`config.mk`:
```
export PLATFORM = ihp-sg13g2
export DESIGN_NAME = uart_frame_loader_flat
export DESIGN_NICKNAME = d
export VERILOG_FILES = /design/src/rtl/uart_frame_loader_pkg.sv /design/src/rtl/uart_frame_loader_if.sv /design/src/rtl/uart_frame_loader_idle_timer.sv /design/src/rtl/uart_frame_loader.sv /design/src/flat_wrapper.sv
export SDC_FILE = /design/constraint.sdc
export NUM_CORES = 1
export LEC_CHECK = 0
export BUFFER_PORTS_ARGS = -buffer_cell sg13g2_buf_4
export CORE_UTILIZATION = 59
export DETAILED_ROUTE_END_ITERATION = 16
export GPL_TIMING_DRIVEN = 1
export PLACE_DENSITY = 0.78
export SETUP_SLACK_MARGIN = 0.4
export SLEW_MARGIN = 10
export SYNTH_ARGS = -nofsm -noshare
export SYNTH_HDL_FRONTEND = slang
export SYNTH_SLANG_ARGS = --single-unit
```
`constraint.sdc`:
```
create_clock -name clock -period 1.84 [get_ports clock]
set_input_delay 0 -clock clock [delete_from_list [all_inputs] [get_ports clock]]
set_output_delay 0 -clock clock [all_outputs]
set_load 0.05 [all_outputs]
```
`src/rtl/uart_frame_loader_pkg.sv`:
```
// Shared LED cube definitions: protocol bytes, frame size
// and the packet parser state encoding.
package uart_frame_loader_pkg;

    localparam logic [7:0] SYNC_BYTE = 8'hA5;
    localparam logic [7:0] CMD_FRAME = 8'h01;
    localparam logic [7:0] CMD_POKE  = 8'h02;
    localparam logic [7:0] RESP_ACK  = 8'h06;
    localparam logic [7:0] RESP_NAK  = 8'h15;
    localparam int         FB_DEPTH  = 512;

    typedef enum logic [2:0] {
        ST_IDLE,
        ST_CMD,
        ST_ADDR_HI,
        ST_ADDR_LO,
        ST_PAYLOAD,
        ST_CHECK,
        ST_RESP
    } state_t;

endpackage

```
`src/rtl/uart_frame_loader_if.sv`:
```
// UART rx/tx handshake, BRAM write port and status lines
// of the frame loader, bundled for the top-level port.
interface uart_frame_loader_if #(
    parameter int ADDR_WIDTH = 9
);

    logic                  rx_valid;
    logic [7:0]            rx_data;
    logic                  tx_valid;
    logic [7:0]            tx_data;
    logic                  tx_ready;
    logic [0:0]            bram_write_enable;
    logic [ADDR_WIDTH-1:0] bram_write_addr;
    logic [7:0]            bram_write_data;
    logic                  frame_done;
    logic                  frame_error;
    logic                  busy;

    modport master (
        input  rx_valid, rx_data, tx_ready,
        output tx_valid, tx_data,
        output bram_write_enable, bram_write_addr,
        output bram_write_data,
        output frame_done, frame_error, busy
    );

    modport slave (
        output rx_valid, rx_data, tx_ready,
        input  tx_valid, tx_data,
        input  bram_write_enable, bram_write_addr,
        input  bram_write_data,
        input  frame_done, frame_error, busy
    );

endinterface

```
`src/rtl/uart_frame_loader_idle_timer.sv`:
```
// Inter-byte idle counter: expires on the CYCLES-th consecutive
// enabled cycle without a clear; held at zero while disabled.
module idle_timer #(
    parameter int CYCLES = 1000000
) (
    input  logic clock,
    input  logic reset,
    input  logic clear,
    input  logic enable,
    output logic expired
);

    localparam int CW = $clog2(CYCLES + 1);
    localparam logic [CW-1:0] LAST = CW'(CYCLES - 1);

    logic [CW-1:0] cnt_q;
    logic [CW-1:0] cnt_d;

    // A clearing byte in the expiry cycle wins over the timeout.
    always_comb begin
        expired = enable && !clear && (cnt_q == LAST);
        if (!enable || clear || expired) begin
            cnt_d = '0;
        end else begin
            cnt_d = cnt_q + 1'b1;
        end
    end

    // Idle count register.
    always_ff @(posedge clock) begin
        if (!reset) begin
            cnt_q <= '0;
        end else begin
            cnt_q <= cnt_d;
        end
    end

endmodule

```
`src/rtl/uart_frame_loader.sv`:
```
// Parses A5-framed UART packets into frame-buffer BRAM writes
// and answers each packet with a single ACK/NAK byte.
module uart_frame_loader
    import uart_frame_loader_pkg::*;
#(
    parameter int DEPTH          = FB_DEPTH,
    parameter int ADDR_WIDTH     = 9,
    parameter int TIMEOUT_CYCLES = 1000000
) (
    input  logic                clock,
    input  logic                reset,
    uart_frame_loader_if.master bus
);

    localparam int REM_W = ADDR_WIDTH + 1;

    state_t                state_q, state_d;
    logic [ADDR_WIDTH-1:0] addr_q, addr_d;
    logic [REM_W-1:0]      rem_q, rem_d;
    logic [7:0]            sum_q, sum_d;
    logic                  we_q, we_d;
    logic [ADDR_WIDTH-1:0] wa_q, wa_d;
    logic [7:0]            wd_q, wd_d;
    logic                  tx_valid_q, tx_valid_d;
    logic [7:0]            tx_data_q, tx_data_d;
    logic                  done_q, done_d;
    logic                  error_q, error_d;

    logic timed;
    logic expired;

    // Timeout only runs while a packet is being parsed.
    assign timed = state_q inside {ST_CMD, ST_ADDR_HI, ST_ADDR_LO,
                                   ST_PAYLOAD, ST_CHECK};

    idle_timer #(
        .CYCLES (TIMEOUT_CYCLES)
    ) u_idle_timer (
        .clock   (clock),
        .reset   (reset),
        .clear   (bus.rx_valid),
        .enable  (timed),
        .expired (expired)
    );

    // Packet parser next-state, checksum and write strobe logic.
    always_comb begin
        logic [7:0] sum_nx;
        logic       ack;
        logic       nak;
        sum_nx     = sum_q + bus.rx_data;
        ack        = 1'b0;
        nak        = 1'b0;
        state_d    = state_q;
        addr_d     = addr_q;
        rem_d      = rem_q;
        sum_d      = sum_q;
        we_d       = 1'b0;
        wa_d       = wa_q;
        wd_d       = wd_q;
        tx_valid_d = tx_valid_q;
        tx_data_d  = tx_data_q;
        done_d     = 1'b0;
        error_d    = 1'b0;
        unique case (state_q)
            ST_IDLE: begin
                if (bus.rx_valid && bus.rx_data == SYNC_BYTE) begin
                    state_d = ST_CMD;
                end
            end
            ST_CMD: begin
                if (bus.rx_valid) begin
                    sum_d = bus.rx_data;
                    if (bus.rx_data == CMD_FRAME) begin
                        addr_d  = '0;
                        rem_d   = REM_W'(DEPTH);
                        state_d = ST_PAYLOAD;
                    end else if (bus.rx_data == CMD_POKE) begin
                        state_d = ST_ADDR_HI;
                    end else begin
                        nak = 1'b1;
                    end
                end else if (expired) begin
                    nak = 1'b1;
                end
            end
            ST_ADDR_HI: begin
                if (bus.rx_valid) begin
                    sum_d   = sum_nx;
                    addr_d  = ADDR_WIDTH'({bus.rx_data, 8'h00});
                    state_d = ST_ADDR_LO;
                end else if (expired) begin
                    nak = 1'b1;
                end
            end
            ST_ADDR_LO: begin
                if (bus.rx_valid) begin
                    sum_d   = sum_nx;
                    addr_d  = {addr_q[ADDR_WIDTH-1:8], bus.rx_data};
                    rem_d   = REM_W'(1);
                    state_d = ST_PAYLOAD;
                end else if (expired) begin
                    nak = 1'b1;
                end
            end
            ST_PAYLOAD: begin
                if (bus.rx_valid) begin
                    sum_d  = sum_nx;
                    we_d   = 1'b1;
                    wa_d   = addr_q;
                    wd_d   = bus.rx_data;
                    addr_d = addr_q + 1'b1;
                    rem_d  = rem_q - 1'b1;
                    if (rem_q == REM_W'(1)) begin
                        state_d = ST_CHECK;
                    end
                end else if (expired) begin
                    nak = 1'b1;
                end
            end
            ST_CHECK: begin
                if (bus.rx_valid) begin
                    sum_d = sum_nx;
                    if (sum_nx == 8'h00) begin
                        ack = 1'b1;
                    end else begin
                        nak = 1'b1;
                    end
                end else if (expired) begin
                    nak = 1'b1;
                end
            end
            ST_RESP: begin
                if (bus.tx_ready) begin
                    tx_valid_d = 1'b0;
                    state_d    = ST_IDLE;
                end
            end
            default: begin
                state_d = ST_IDLE;
            end
        endcase
        if (ack || nak) begin
            state_d    = ST_RESP;
            tx_valid_d = 1'b1;
            tx_data_d  = ack ? RESP_ACK : RESP_NAK;
            done_d     = ack;
            error_d    = nak;
        end
    end

    // Parser state and registered outputs.
    always_ff @(posedge clock) begin
        if (!reset) begin
            state_q    <= ST_IDLE;
            addr_q     <= '0;
            rem_q      <= '0;
            sum_q      <= '0;
            we_q       <= 1'b0;
            wa_q       <= '0;
            wd_q       <= '0;
            tx_valid_q <= 1'b0;
            tx_data_q  <= '0;
            done_q     <= 1'b0;
            error_q    <= 1'b0;
        end else begin
            state_q    <= state_d;
            addr_q     <= addr_d;
            rem_q      <= rem_d;
            sum_q      <= sum_d;
            we_q       <= we_d;
            wa_q       <= wa_d;
            wd_q       <= wd_d;
            tx_valid_q <= tx_valid_d;
            tx_data_q  <= tx_data_d;
            done_q     <= done_d;
            error_q    <= error_d;
        end
    end

    assign bus.bram_write_enable = we_q;
    assign bus.bram_write_addr   = wa_q;
    assign bus.bram_write_data   = wd_q;
    assign bus.tx_valid          = tx_valid_q;
    assign bus.tx_data           = tx_data_q;
    assign bus.frame_done        = done_q;
    assign bus.frame_error       = error_q;
    assign bus.busy              = (state_q != ST_IDLE);

endmodule

```
`src/flat_wrapper.sv`:
```
// flat-port wrapper written by rule: the top's interface ports become plain ports
module uart_frame_loader_flat import uart_frame_loader_pkg::*;
#(
    parameter int DEPTH          = FB_DEPTH,
    parameter int ADDR_WIDTH     = 9,
    parameter int TIMEOUT_CYCLES = 1000000
)
  (clock, reset, bus_rx_valid, bus_rx_data, bus_tx_ready, bus_tx_valid, bus_tx_data, bus_bram_write_enable, bus_bram_write_addr, bus_bram_write_data, bus_frame_done, bus_frame_error, bus_busy);
  uart_frame_loader_if #(.ADDR_WIDTH(ADDR_WIDTH)) bus_i ();
  input  logic clock;
  input  logic reset;
  input wire logic [$bits(bus_i.rx_valid)-1:0] bus_rx_valid;
  input wire logic [$bits(bus_i.rx_data)-1:0] bus_rx_data;
  input wire logic [$bits(bus_i.tx_ready)-1:0] bus_tx_ready;
  output wire logic [$bits(bus_i.tx_valid)-1:0] bus_tx_valid;
  output wire logic [$bits(bus_i.tx_data)-1:0] bus_tx_data;
  output wire logic [$bits(bus_i.bram_write_enable)-1:0] bus_bram_write_enable;
  output wire logic [$bits(bus_i.bram_write_addr)-1:0] bus_bram_write_addr;
  output wire logic [$bits(bus_i.bram_write_data)-1:0] bus_bram_write_data;
  output wire logic [$bits(bus_i.frame_done)-1:0] bus_frame_done;
  output wire logic [$bits(bus_i.frame_error)-1:0] bus_frame_error;
  output wire logic [$bits(bus_i.busy)-1:0] bus_busy;
  assign bus_i.rx_valid = bus_rx_valid;
  assign bus_i.rx_data = bus_rx_data;
  assign bus_i.tx_ready = bus_tx_ready;
  assign bus_tx_valid = bus_i.tx_valid;
  assign bus_tx_data = bus_i.tx_data;
  assign bus_bram_write_enable = bus_i.bram_write_enable;
  assign bus_bram_write_addr = bus_i.bram_write_addr;
  assign bus_bram_write_data = bus_i.bram_write_data;
  assign bus_frame_done = bus_i.frame_done;
  assign bus_frame_error = bus_i.frame_error;
  assign bus_busy = bus_i.busy;
  uart_frame_loader #(.DEPTH(DEPTH), .ADDR_WIDTH(ADDR_WIDTH), .TIMEOUT_CYCLES(TIMEOUT_CYCLES)) u_core (.clock(clock), .reset(reset), .bus(bus_i));
endmodule
```
; Word-level counts from Yosys, hierarchy flattened
; Index checks and enable logic that the tools add are counted.
[word_totals]
output_inout_bits = 30
input_bits = 12
ff_bits = 79
elab_cells = 124
[classes]
add_sub_neg = 4
mux = 41
reduce_logical = 32
bitwise_logic = 3
eq_ne = 30
[ops]
columns = op, count
row1 = two-way mux 10 bit, 4
row2 = two-way mux 9 bit, 4
row3 = one-hot mux 9 bit (4 select lines), 1
row4 = two-way mux 3 bit, 10
row5 = one-hot mux 10 bit (3 select lines), 1
row6 = two-way mux 8 bit, 3
row7 = one-hot mux 3 bit (7 select lines), 1
row8 = adder 20 x 1 -> 20 bit (second input constant), 1
row9 = equality test 20 bit (second input constant), 1
row10 = != test 3 bit (second input constant), 6
row11 = AND reduction 9 bit, 2
row12 = != test 2 bit (second input constant), 8
row13 = one-hot mux 8 bit (2 select lines), 1
row14 = two-way mux 1 bit, 14
row15 = AND reduction 6 bit, 2
row16 = equality test 10 x 1 -> 1 bit (second input constant), 1
row17 = subtractor 10 x 1 -> 10 bit (second input constant), 1
row18 = adder 9 x 1 -> 9 bit (second input constant), 1
row19 = equality test 3 bit (second input constant), 3
row20 = nonzero test 3 bit, 3
row21 = adder 8 bit, 1
row22 = equality test 8 x 1 -> 1 bit (second input constant), 1
row23 = equality test 8 x 2 -> 1 bit (second input constant), 1
row24 = equality test 8 bit (second input constant), 1
row25 = 23 further kinds, 38

; Logic depth before layout (Yosys ltp)
; Gate-level depths: netlist of run 1.
[logic_depth]
depth_word = 10
depth_mapped = 10
mapped_depth_nobuf = 7

; Modules after synthesis
; A second synthesis of run 1 with hierarchy kept.
[hier_totals]
cells_unflattened = 587
area_unflattened_um2 = 8512.4
[modules_own_cells]
columns = mod, cells_per_inst, seq_area_each_um2, area_each_um2, instances
row1 = uart_frame_loader, 473, 2645.4, 6523.8, 1
row2 = idle_timer, 114, 979.8, 1988.6, 1

; Least setup slack after synthesis of run 1
; OpenSTA, ideal clock, no wires.
[synth_timing]
path_type = flip-flop to flip-flop
from = register u_core.u_idle_timer.cnt_q[0]
to = register u_core.u_idle_timer.cnt_q[19]
t_arrival_ps = 1434
setup_ps = 120
required_time_ps = 1720
synth_period_minus_slack_ps = 1555
path_stages_with_launch = 10
path_slack_ps = 285
n_path_buf = 2
cell_sequence = dfrbpq_1 > and4_1 > buf_8 > nand4_1 > nor4_2 > and3_1 > buf_8 > nand4_1 > xor2_1 > nor2_2
[synth_between]
elab_chain_cells = 4
word_cells_on_any_way = 5
cone_classes = add/sub: 1 / eq/ne: 1 / reduce/logical: 3
[synth_rtl]
columns = element, line_no
row1 = start: declaration, uart_frame_loader_idle_timer.sv:16  ; logic [CW-1:0] cnt_q;
row2 = start signal: assignment, uart_frame_loader_idle_timer.sv:34  ; cnt_q <= cnt_d;
row3 = "parallel branches: the longest is 4 deep, another holds adder 20 x 1 -> 20 bit", --
; Several ways; the timed one is not identified.
; A chain may end at the register's enable or synchronous reset.

; Final worst setup path of run 1
[layout_timing]
from = register u_core.sum_q[1]
to = register u_core.done_q, in the netlist u_core.bus.frame_done
[layout_between]
elab_chain_cells = 7
word_cells_on_any_way = 10
cone_classes = add/sub: 1 / mux: 6 / reduce/logical: 3
[layout_rtl]
columns = element, line_no
row1 = start: declaration, uart_frame_loader.sv:20  ; logic [7:0] sum_q, sum_d;
row2 = start signal: assignment, uart_frame_loader.sv:170  ; sum_q <= sum_d;
row3 = adder 8 bit (*), uart_frame_loader.sv:51  ; sum_nx = sum_q + bus.rx_data;
row4 = zero test 8 bit (*), uart_frame_loader.sv:124  ; if (sum_nx == 8'h00) begin
row5 = two-way mux 1 bit, uart_frame_loader.sv:124
row6 = two-way mux 1 bit, uart_frame_loader.sv:122  ; if (bus.rx_valid) begin
row7 = one-hot mux 1 bit (3 select lines) / two-way mux 1 bit (equally long branches), uart_frame_loader.sv:65  ; unique case (state_q)
row8 = logical OR 1 bit, uart_frame_loader.sv:143  ; if (ack || nak) begin
row9 = AND reduction 2 bit (no line), --
row10 = end signal: assignment, uart_frame_loader.sv:176  ; done_q <= done_d;
row11 = end: declaration, uart_frame_loader.sv:26  ; logic done_q, done_d;
; Every way passes the cells marked *; elsewhere a longest branch is shown, timed or not.

==> impl_metrics.tcl, run 1 <==
set metrics [dict create \
    status "finished, violations left" \
    violations "max-fanout violations" \
    dp_hpwl_um 12100 \
    cp-end-kind "flop" \
    drv_cap 0 \
    hold_start "bus_rx_valid" \
    cts.sinks 74 \
    die_h_um 155 \
    fin_crit_ps 1490 \
    p_leak_nw 268 \
    synth_top_cell_by_area "dfrbpq_1" \
    avgSynthCellArea_sq_um 14.1 \
    cts.htree.levels 4 \
    fmax_mhz 671 \
    path_class "flop to flop" \
    overflow 0 \
    port_buffers 37 \
    ys_types 34 \
    drive_above_1_share 0.137 \
    grt_max_degree 17 \
    first_pass_iters 4 \
    rrSetupSlack_ps 350 \
    clk_latency_ps 330 \
    cts_tree "built" \
    drt_iter0_markers 346 \
    startpoint_type "flop" \
    cts_made_buffers 17 \
    diodes 0 \
    clk_path_buf_depth 2 \
    ir_worst_vdd_uv 17600 \
    worstMarginPinSlew_ps 278 \
    power.density_nw_per_um2 505 \
    die_area_sq_um 24200 \
    max-slew-margin-rel 0.889 \
    finalHoldViolations 0 \
    initial_utilization 0.609 \
    via_per_inst 5.90 \
    cts.clk_slew.worst_paths_ps 40 \
    ant_nets 0 \
    cp.required_ps 2030 \
    fin_skew_ps 6.49 \
    cts_root_buf "buf_4" \
    vias 4748 \
    hold_class "input pin to flop" \
    post-route-period-util 0.810 \
    nNetsFinal 804 \
    grt_pass1_wl_um 27000 \
    grt_pass1_vias 4589 \
    io_pins 42 \
    crit_arrival_ps 1680 \
    metal2_length_um 8950 \
    rows 31 \
    die_w_um 155 \
    worst_slack_ps 350 \
    startpoint "u_core.sum_q[1]" \
    drc 0 \
    wl_metal3_um 6630 \
    routed_wl_um 16700 \
    synth_area_sq_um 8570 \
    wl_per_cell_um 20.7 \
    synth_top_cells_by_area "dfrbpq_1, nand2_1, nor2_1" \
    synth-seq-area-share 0.423 \
    ys_ff_latch 74 \
    wl_metal4_um 1060 \
    synth.top_cell.area_share 0.423 \
    core_area_sq_um 14100 \
    antenna_found_initial 0 \
    synth-main-ff-cell "dfrbpq_1" \
    drv_slew 0 \
    gp_congestion 0.485 \
    track_usage 0.0936 \
    reg2reg_from "u_core.sum_q[1]" \
    tap_cells 0 \
    syn2layout_area_growth_pct 25.4 \
    setup-tns-final_ps 0 \
    synth_cells 608 \
    worstPathMaxFanout 6 \
    post-place-ws_ps 116 \
    yosys_warnings 1 \
    drv_fanout 1 \
    rsz0062_at_grt "yes" \
    finalSetupViolCount 0 \
]
path summary, 6_finish.rpt:
kind	endpoint	depth (start not counted)
setup / recovery	u_core.bus.frame_done	9
hold / removal	u_core.u_idle_timer.cnt_q[6]	4
setup reg to reg	u_core.bus.frame_done	9
hold reg to reg	u_core.bus.bram_write_data[5]	2
placed cells by master (no fill, tap or decap), types with 25 or more instances in the layout:
cell type | netlist | routed
buf_4 | 1 | 39
nand3_1 | 25 | 25
o21ai_1 | 45 | 45
tiehi | 1 | 74
nand2_1 | 88 | 81
inv_1 | 21 | 26
a21oi_1 | 50 | 46
dfrbpq_1 | 74 | 68
buf_1 | 40 | 89
nor2_1 | 71 | 68
cell usage after synthesis, drive strengths merged (2+ instances only):
cell type  instances
mux2               4
nand3b             4
or2                7
nor4               8
xnor2              9
nand3             25
nand2             88
inv               21
nor3              19
or3                4
and4               3
o21ai             45
buf               54
nor2              73
nand2b             5
or4                2
a21oi             52
nand4             12
and2              13
dfrbpq            74
and3              11
nor2b             10
xor2              19
a22oi             19
a221oi             9
a21o              16
per-stage QoR:
| stage | hold WS [ps] | power (mW) | util | cell area, sq um | instances |
|---|---|---|---|---|---|
| 6_report | 14.3 | 5.42 | 0.764 | 10700 | 805 |
| 5_1_grt | 12.0 | 5.70 | 0.764 | 10700 | 805 |
| 4_1_cts | 2.24 | 5.28 | 0.735 | 10300 | 775 |
| 3_5_place_dp | 158 | 4.01 | 0.678 | 9530 | 714 |
| 3_3_place_gp | 160 | 3.96 | 0.678 | 9530 | 714 |
| 2_1_floorplan | 198 | 3.66 | - | 9120 | 684 |
state kept, by name, indices dropped and copies added (netlist names):
signal,count
u_core.addr_q,9
u_core.bus.bram_write_addr,9
u_core.bus.bram_write_data,8
u_core.bus.bram_write_enable,1
u_core.bus.frame_done,1
u_core.bus.frame_error,1
u_core.bus.tx_data,3
u_core.bus.tx_valid,1
u_core.rem_q,10
u_core.state_q,3
u_core.sum_q,8
u_core.u_idle_timer.cnt_q,20
cell families (layout without fill, tap and decap cells):
logic type      count (synthesis)  in the layout  synth area share
compound gates                141            141             0.167
mux                             4              4           0.00847
other cells                     2             78           0.00169
xor+xnor                       28             28            0.0475
buf+inv                        75            196            0.0678
simple gates                  284            284             0.284
flops                          74             74             0.423
power by group:
part / total (mW) / switching (mW) / internal (mW)
Sequential: 2.56 / 0.122 / 2.43
Combinational: 1.68 / 1.02 / 0.663
Clock: 1.19 / 0.469 / 0.720
layer usage:
layer   vias to the layer above  GRT usage  part of all wire
Metal1                     2438          -                 -
Metal2                     2114      0.244              0.54
Metal3                      192      0.136              0.40
Metal4                        4    0.00776             0.063
Metal5                        -          0            0.0016
repair_timing:
item                                    in CTS  in global routing
gates resized for setup                      8                 36
endpoints found under the hold margin       17                  0
hold buffers                                 9                  0
cloned                                       0                  0
pin swaps                                    4                 25
setup buffers                               20                 30
endpoints found under the setup margin      39                 63
final cells by class:
class / instances / area (sq um)
inverters: 21 / 116
fillers: 634 / 3320
tie cells: 78 / 566
multi-input cells: 457 / 4480
clock inverters: 6 / 32.7
flip-flops and latches: 74 / 3640
repair buffers: 143 / 1450
clock buffers: 26 / 457
worst max-delay path, cell delays in order, from the launching register on:
cell and delay, ps:
dfrbpq_2 190, nor2_1 150, o21ai_1 140, buf_2 130, a21oi_2 100, nor2_2 90
buf_1 90, a221oi_1 160, nand4_1 150, nor4_2 140
Power figures use the tool's default switching activity.
==> inputs of run 2 (changes only) <==
--- a/config.mk
+++ b/config.mk
@@ -5,11 +5,12 @@
 export SDC_FILE = /design/constraint.sdc
 export NUM_CORES = 1
 export LEC_CHECK = 0
+export ABC_AREA = 1
 export BUFFER_PORTS_ARGS = -buffer_cell sg13g2_buf_4
 export CORE_UTILIZATION = 59
 export DETAILED_ROUTE_END_ITERATION = 16
 export GPL_TIMING_DRIVEN = 1
-export PLACE_DENSITY = 0.78
+export PLACE_DENSITY = 0.79
 export SETUP_SLACK_MARGIN = 0.4
 export SLEW_MARGIN = 10
 export SYNTH_ARGS = -nofsm -noshare
==> constraint.sdc (replaced) <==
create_clock -name clock -period 1.4 [get_ports clock]
set_input_delay 0 -clock clock [delete_from_list [all_inputs] [get_ports clock]]
set_output_delay 0 -clock clock [all_outputs]
set_load 0.05 [all_outputs]
==> run 2 against run 1 <==
Clock power grew 34%. Critical path depth is 8 higher. Critical endpoint is now u_core.u_idle_timer.cnt_q[16]. Sequential power is 46% higher. Clock skew grew 2.2 ps. Highest routed layer unchanged. The run ends with max-fanout violations, negative setup slack unresolved. Synthesized area decreased by 15%. Via count increased by 9.0%. Largest power group unchanged. Design area is 3.9% higher. Sequential cell count did not move.
==> impl_metrics.tcl, run 2 <==
set metrics [dict create \
    avgSynthCellArea_sq_um 14.4 \
    synth-main-ff-cell "dfrbpq_1" \
    fin_skew_ps 8.64 \
    largest_register_ffs 20 \
    post-place-ws_ps -112 \
    cts.clk_slew.worst_paths_ps 40 \
    top_layer "Metal5" \
    vias 5177 \
    drv_cap 0 \
    gp_congestion 0.448 \
    die_h_um 146 \
    worstPathMaxFanout 3 \
    wl_per_cell_um 28.5 \
    status "finished, violations left" \
    final_util 0.922 \
    cts_made_buffers 17 \
    fillers 284 \
    ant_nets 0 \
    fmax_mhz 526 \
    post-route-period-util 1.36 \
    tap_cells 0 \
    core_area_sq_um 12100 \
    fin_crit_ps 1900 \
    synth_top_cell_by_area "dfrbpq_1" \
    p_leak_nw 178 \
    ys_types 31 \
    rsz0062_at_grt "yes" \
    finalPower_mw 8.42 \
    initial_utilization 0.602 \
    crit_arrival_ps 2120 \
    rrSetupSlack_ps -500 \
    max-slew-margin-rel 0.900 \
    nNetsFinal 809 \
    finalSetupViolCount 41 \
    p_int_mw 5.71 \
    hold_class "input pin to flop" \
    drv_slew 0 \
    metal2_length_um 11300 \
    top_regs "u_core.u_idle_timer.cnt_q x20, u_core.rem_q x10" \
    routed_wl_um 23000 \
    cts.sinks 74 \
    seq_area_sq_um 3640 \
    drt_iter0_markers 720 \
    track_usage 0.113 \
    multi_input_area_sq_um 3550 \
    hold_start "bus_rx_valid" \
    path_class "flop to flop" \
    clk_path_buf_depth 2 \
    synth-seq-area-share 0.498 \
    synth_area_sq_um 7280 \
    violations "max-fanout violations, negative setup slack" \
    place_inst 648 \
    power_frac_clock 0.189 \
    die_w_um 146 \
    grt_max_degree 17 \
    combPwrFrac 0.367 \
    via_per_inst 6.40 \
    power_switching_mw 2.71 \
    startpoint_type "flop" \
    cp-end-kind "flop" \
    ir_worst_vdd_uv 9240 \
    cts_root_buf "buf_4" \
    wl_metal4_um 4210 \
    drive_above_1_share 0.302 \
    grt_pass1_vias 4313 \
    synth.top_cell.area_share 0.498 \
    rr_worst_depth 17 \
    switching_share 0.322 \
    yosys_warnings 1 \
    power.density_nw_per_um2 755 \
    port_buffers 37 \
    final_cell_mix "buf_1, tiehi, dfrbpq_1" \
    die_area_sq_um 21300 \
    fin_cells 809 \
    wl_metal3_um 7490 \
    reg2reg_from "u_core.u_idle_timer.cnt_q[1]" \
    ys_ff_latch 74 \
    yosysMostFrequentCell "dfrbpq_1" \
    io_pins 42 \
    cts.htree.levels 4 \
    worst_slack_ps -503 \
    synth_top_cells_by_area "dfrbpq_1, a21oi_1, nor2_1" \
    min_to "u_core.rem_q[9]" \
    cts_tree "built" \
    drc 0 \
    whs_ps 55.0 \
    overflow 0 \
    drv_fanout 1 \
    layout_commonest_cell "buf_1" \
    whs_path_depth 5 \
    finalHoldViolations 0 \
    dp_hpwl_um 10200 \
    rows 29 \
    synth_cells 507 \
    seq_power_share 0.443 \
    synth_common_cells "dfrbpq_1, nor2_1, a21oi_1, nand2_1, inv_1" \
    r2r_end "u_core.u_idle_timer.cnt_q[16]" \
    regMostFlops "u_core.u_idle_timer.cnt_q" \
    clk_latency_ps 340 \
    grt_pass1_wl_um 27500 \
    syn2layout_area_growth_pct 53.1 \
    cp.required_ps 1620 \
    worstMarginPinSlew_ps 251 \
    first_pass_iters 5 \
    antenna_found_initial 0 \
    diodes 0 \
]
==> run 2: cell count changes in the layout (fill, tap and decap cells not counted), sizes merged, moves of 8 or more <==
| cell | before | now |
|---|---|---|
| a21o | 16 | 3 |
| a21oi | 52 | 63 |
| a22oi | 19 | 6 |
| and2 | 13 | 3 |
| and3 | 11 | 0 |
| buf | 160 | 238 |
| inv | 27 | 68 |
| nand2 | 88 | 68 |
| nand3 | 25 | 10 |
| nand4 | 12 | 4 |
| nor3 | 19 | 34 |
| xor2 | 19 | 8 |
==> run 2: power groups by stage <==
stage / Clock [mW] / Combinational [mW] / Sequential [mW]
2_1_floorplan: 0 / 1.29 / 3.89
4_1_cts: 1.56 / 2.55 / 3.68
6_report: 1.59 / 3.09 / 3.73
3_5_place_dp: 0 / 2.07 / 3.71
5_1_grt: 1.68 / 3.29 / 3.76
3_3_place_gp: 0 / 2.01 / 3.69
==> run 2: cell type report <==
cell class	instances	share of cell area
tie cells	78	0.0508
clock inverters	6	0.00293
inverters	62	0.0361
repair buffers	224	0.225
clock buffers	25	0.0403
flip-flops and latches	74	0.327
multi-input cells	340	0.318
==> run 2: worst max-delay path by stage <==
stage	to	startpoint
after CTS	u_core.u_idle_timer.cnt_q[19]	u_core.u_idle_timer.cnt_q[1]
after global routing	u_core.u_idle_timer.cnt_q[16]	u_core.u_idle_timer.cnt_q[1]
final	u_core.u_idle_timer.cnt_q[16]	u_core.u_idle_timer.cnt_q[1]
after global placement	u_core.u_idle_timer.cnt_q[19]	u_core.u_idle_timer.cnt_q[1]
after floorplan	u_core.u_idle_timer.cnt_q[19]	u_core.u_idle_timer.cnt_q[0]
after detailed placement	u_core.u_idle_timer.cnt_q[19]	u_core.u_idle_timer.cnt_q[1]
==> run 2: through the flow <==
step / instance area (sq um) / setup TNS, ps
5_1_grt: 11200 / -14200
3_3_place_gp: 8730 / -114
3_5_place_dp: 8730 / -692
4_1_cts: 10400 / -719
2_1_floorplan: 8040 / -349
6_report: 11200 / -10480
==> run 2: timing repair <==
item | CTS | global route
gates cloned | 0 | 0
endpoints found under the setup margin | 70 | 74
pin swaps | 45 | 36
hold buffers | 11 | 0
setup buffers | 85 | 34
hold endpoints to repair | 23 | 0
resized for setup | 82 | 86
==> run 2: logic make-up (layout without fill, tap and decap cells) <==
kind of cell | after synthesis | after routing | share of synthesized area
and+or+nand+nor | 207 | 207 | 0.240
AOI/OAI and AO/OA | 120 | 120 | 0.155
buffers and inverters | 91 | 317 | 0.0792
DFF | 74 | 74 | 0.498
xor gates and xnor gates | 13 | 13 | 0.0259
other | 2 | 78 | 0.00199
==> run 2: worst max-delay path, cell delays in order (launching register included) <==
cell and delay, ps:
dfrbpq_2 200, nand2_2 70, inv_4 30, nand2_2 50, inv_4 30, nand2_2 80
nor2b_2 110, nand2_2 110, nor4_2 200, nand2_2 100, nor4_2 170, nand2_2 90
buf_1 100, buf_2 90, buf_8 80, nor3_2 110, nor2_1 80, nor3_2 80
==> run 2: per-layer routing <==
layer / global-route usage / vias up
Metal1: - / 2237
Metal2: 0.323 / 2361
Metal3: 0.138 / 568
Metal4: 0.0160 / 11
Metal5: 0 / -
==> inputs of run 3 (changes only) <==
--- a/config.mk
+++ b/config.mk
@@ -7,11 +7,14 @@
 export LEC_CHECK = 0
 export ABC_AREA = 1
 export BUFFER_PORTS_ARGS = -buffer_cell sg13g2_buf_4
-export CORE_UTILIZATION = 59
+export CELL_PAD_IN_SITES_DETAIL_PLACEMENT = 1
+export CELL_PAD_IN_SITES_GLOBAL_PLACEMENT = 2
+export CORE_UTILIZATION = 38
 export DETAILED_ROUTE_END_ITERATION = 16
 export GPL_TIMING_DRIVEN = 1
-export PLACE_DENSITY = 0.79
-export SETUP_SLACK_MARGIN = 0.4
+export PLACE_DENSITY = 0.78
+export SETUP_SLACK_MARGIN = 0.2
+export SKIP_CTS_REPAIR_TIMING = 1
 export SLEW_MARGIN = 10
 export SYNTH_ARGS = -nofsm -noshare
 export SYNTH_HDL_FRONTEND = slang
==> run 3 against run 2 <==
Highest routed layer is now Metal4. Clock power fell by 8%. The flow still finishes with violations (max-fanout violations, negative setup slack). Design area fell by 10%. First-iteration DRC count fell by 81%. Largest power group unchanged. Wire length fell by 29%. Sequential power fell by 1%. Hold slack got worse by 34 ps.
==> impl_metrics.tcl, run 3 (same netlist as run 2, synthesis figures left out) <==
set metrics [dict create \
    status "finished, violations left" \
    violations "max-fanout violations, negative setup slack" \
    drv_fanout 1 \
    wl_per_cell_um 22.2 \
    cp_common_cell "nand2_2" \
    tap_cells 0 \
    ir_worst_vdd_uv 8400 \
    drv_slew 0 \
    die_area_sq_um 30100 \
    finalHoldViolations 0 \
    routed_wl_um 16300 \
    switching_share 0.297 \
    p_leak_nw 525 \
    cts.clk_slew.worst_paths_ps 40 \
    fin_cells 734 \
    finalSetupViolCount 22 \
    layout_commonest_cell "buf_1" \
    port_buffers 37 \
    place_inst 670 \
    gp_congestion 0.462 \
    drt_iter0_markers 140 \
    cts_tree "built" \
    seq_power_share 0.479 \
    cts_root_buf "buf_4" \
    hold_class "input pin to flop" \
    final_cell_mix "buf_1, tiehi, dfrbpq_1" \
    max-slew-margin-rel 0.908 \
    io_pins 42 \
    fmax_mhz 615 \
    rsz0062_at_grt "yes" \
    antenna_found_initial 0 \
    grt_pass1_vias 4002 \
    syn2layout_area_growth_pct 37.5 \
    regMostFlops "u_core.u_idle_timer.cnt_q" \
    rows 36 \
    via_per_inst 5.21 \
    clk_latency_ps 340 \
    overflow 0 \
    cts.sinks 74 \
    nNetsFinal 742 \
    path_class "flop to flop" \
    power_frac_clock 0.190 \
    drc 0 \
    drv_cap 0 \
    die_h_um 173 \
    cts.htree.levels 4 \
    path_cells "nor2_2 -> o21ai_1 -> nand2_1 -> nand2_2 -> nand2_2 -> nand2_2 -> nand2_2 -> nand2_2 -> nand2_2 -> nand3_1 -> nand2_1 -> nand2_2 -> nand2_2 -> nand3_1 -> buf_4 -> nand3_1 -> buf_1 -> nor3_2" \
    core_area_sq_um 18700 \
    first_pass_iters 4 \
    largest_register_ffs 20 \
    power.density_nw_per_um2 769 \
    fin_crit_ps 1630 \
    post-route-period-util 1.16 \
    diodes 0 \
    startpoint_type "flop" \
    crit_arrival_ps 1840 \
    cpLargestDelayFamily "simple AND/OR/NAND/NOR gates" \
    initial_utilization 0.389 \
    dp_hpwl_um 11900 \
    grt_max_degree 17 \
    fin_skew_ps 8.20 \
    grt_pass1_wl_um 24700 \
    vias 3825 \
    drive_above_1_share 0.244 \
    track_usage 0.0705 \
    setup-tns-final_ps -1630 \
    cts_made_buffers 17 \
    cp.required_ps 1610 \
    die_w_um 173 \
    slowest_delay_ps 200 \
    worst_slack_ps -226 \
    clk_path_buf_depth 2 \
    fillers 1342 \
    combPwrFrac 0.331 \
    power_switching_mw 2.29 \
    worstMarginPinSlew_ps 232 \
    worstPathMaxFanout 4 \
    cp_num_buf_inv 2 \
    cp-end-kind "flop" \
    p_int_mw 5.41 \
    critPathSlowestCell "dfrbpq_2" \
    ant_nets 0 \
    top_regs "u_core.u_idle_timer.cnt_q x20, u_core.rem_q x10" \
]
run 3: cell count changes in the layout (fill, tap and decap cells not counted), moves of 9 or more:
cell,change
nor3_1,+9
buf_2,-12
buf_1,-52
a21oi_1,+15
nor2_1,+9
a21oi_2,-15
nor2_2,-9
nor3_2,-9
buf_8,-12
run 3: final timing paths:
| kind | start | cells after the start | slack [ps] | endpoint |
|---|---|---|---|---|
| hold reg to reg | u_core.u_idle_timer.cnt_q[7] | 2 | 290 | u_core.u_idle_timer.cnt_q[7] |
| hold / removal | bus_rx_valid | 5 | 20 | u_core.rem_q[9] |
| setup reg to reg | u_core.sum_q[1] | 18 | -230 | u_core.state_q[0] |
| setup / recovery | u_core.sum_q[1] | 18 | -230 | u_core.state_q[0] |
run 3: layout make-up:
cell class                      count  area (sq um)  area share
Clock buffer                       17           392      0.0391
Multi-Input combinational cell    340          3340       0.334
Tie cell                           78           566      0.0565
Timing Repair Buffer              157          1660       0.166
Sequential cell                    74          3640       0.364
Clock inverter                      6          32.7     0.00326
Inverter                           62           374      0.0373
run 3: metrics by stage:
stage	worst slack [ps]	total power [mW]	cell area, sq um	hold WS [ps]	utilization
floorplan	-157	5.08	7890	112	-
global placement	-80.4	5.76	8780	200	0.468
detailed placement	-184	5.83	8780	205	0.468
CTS	-197	7.32	9200	-153	0.491
global route	-384	8.12	10000	22.9	0.534
finish	-226	7.70	10000	20.5	0.534
run 3: power by group through the flow:
stage	Clock, mW	Sequential (mW)	Combinational [mW]
floorplan	0	3.87	1.21
global placement	0	3.68	2.08
detailed placement	0	3.70	2.13
CTS	1.51	3.67	2.14
global route	1.59	3.72	2.80
finish	1.46	3.69	2.55
run 3: routing by layer:
layer   wire length (um)  vias to the layer above  global-route usage
Metal5                 0                        -                   0
Metal4               173                        0             0.00239
Metal1                 -                     2095                   -
Metal3              6250                       28               0.102
Metal2              9900                     1702               0.188
run 3: tightest hold or removal path: stages:
cell and delay [ps]:
buf_4 80, nand2_2 80, nor2_2 50, o21ai_1 40
a21oi_1 50
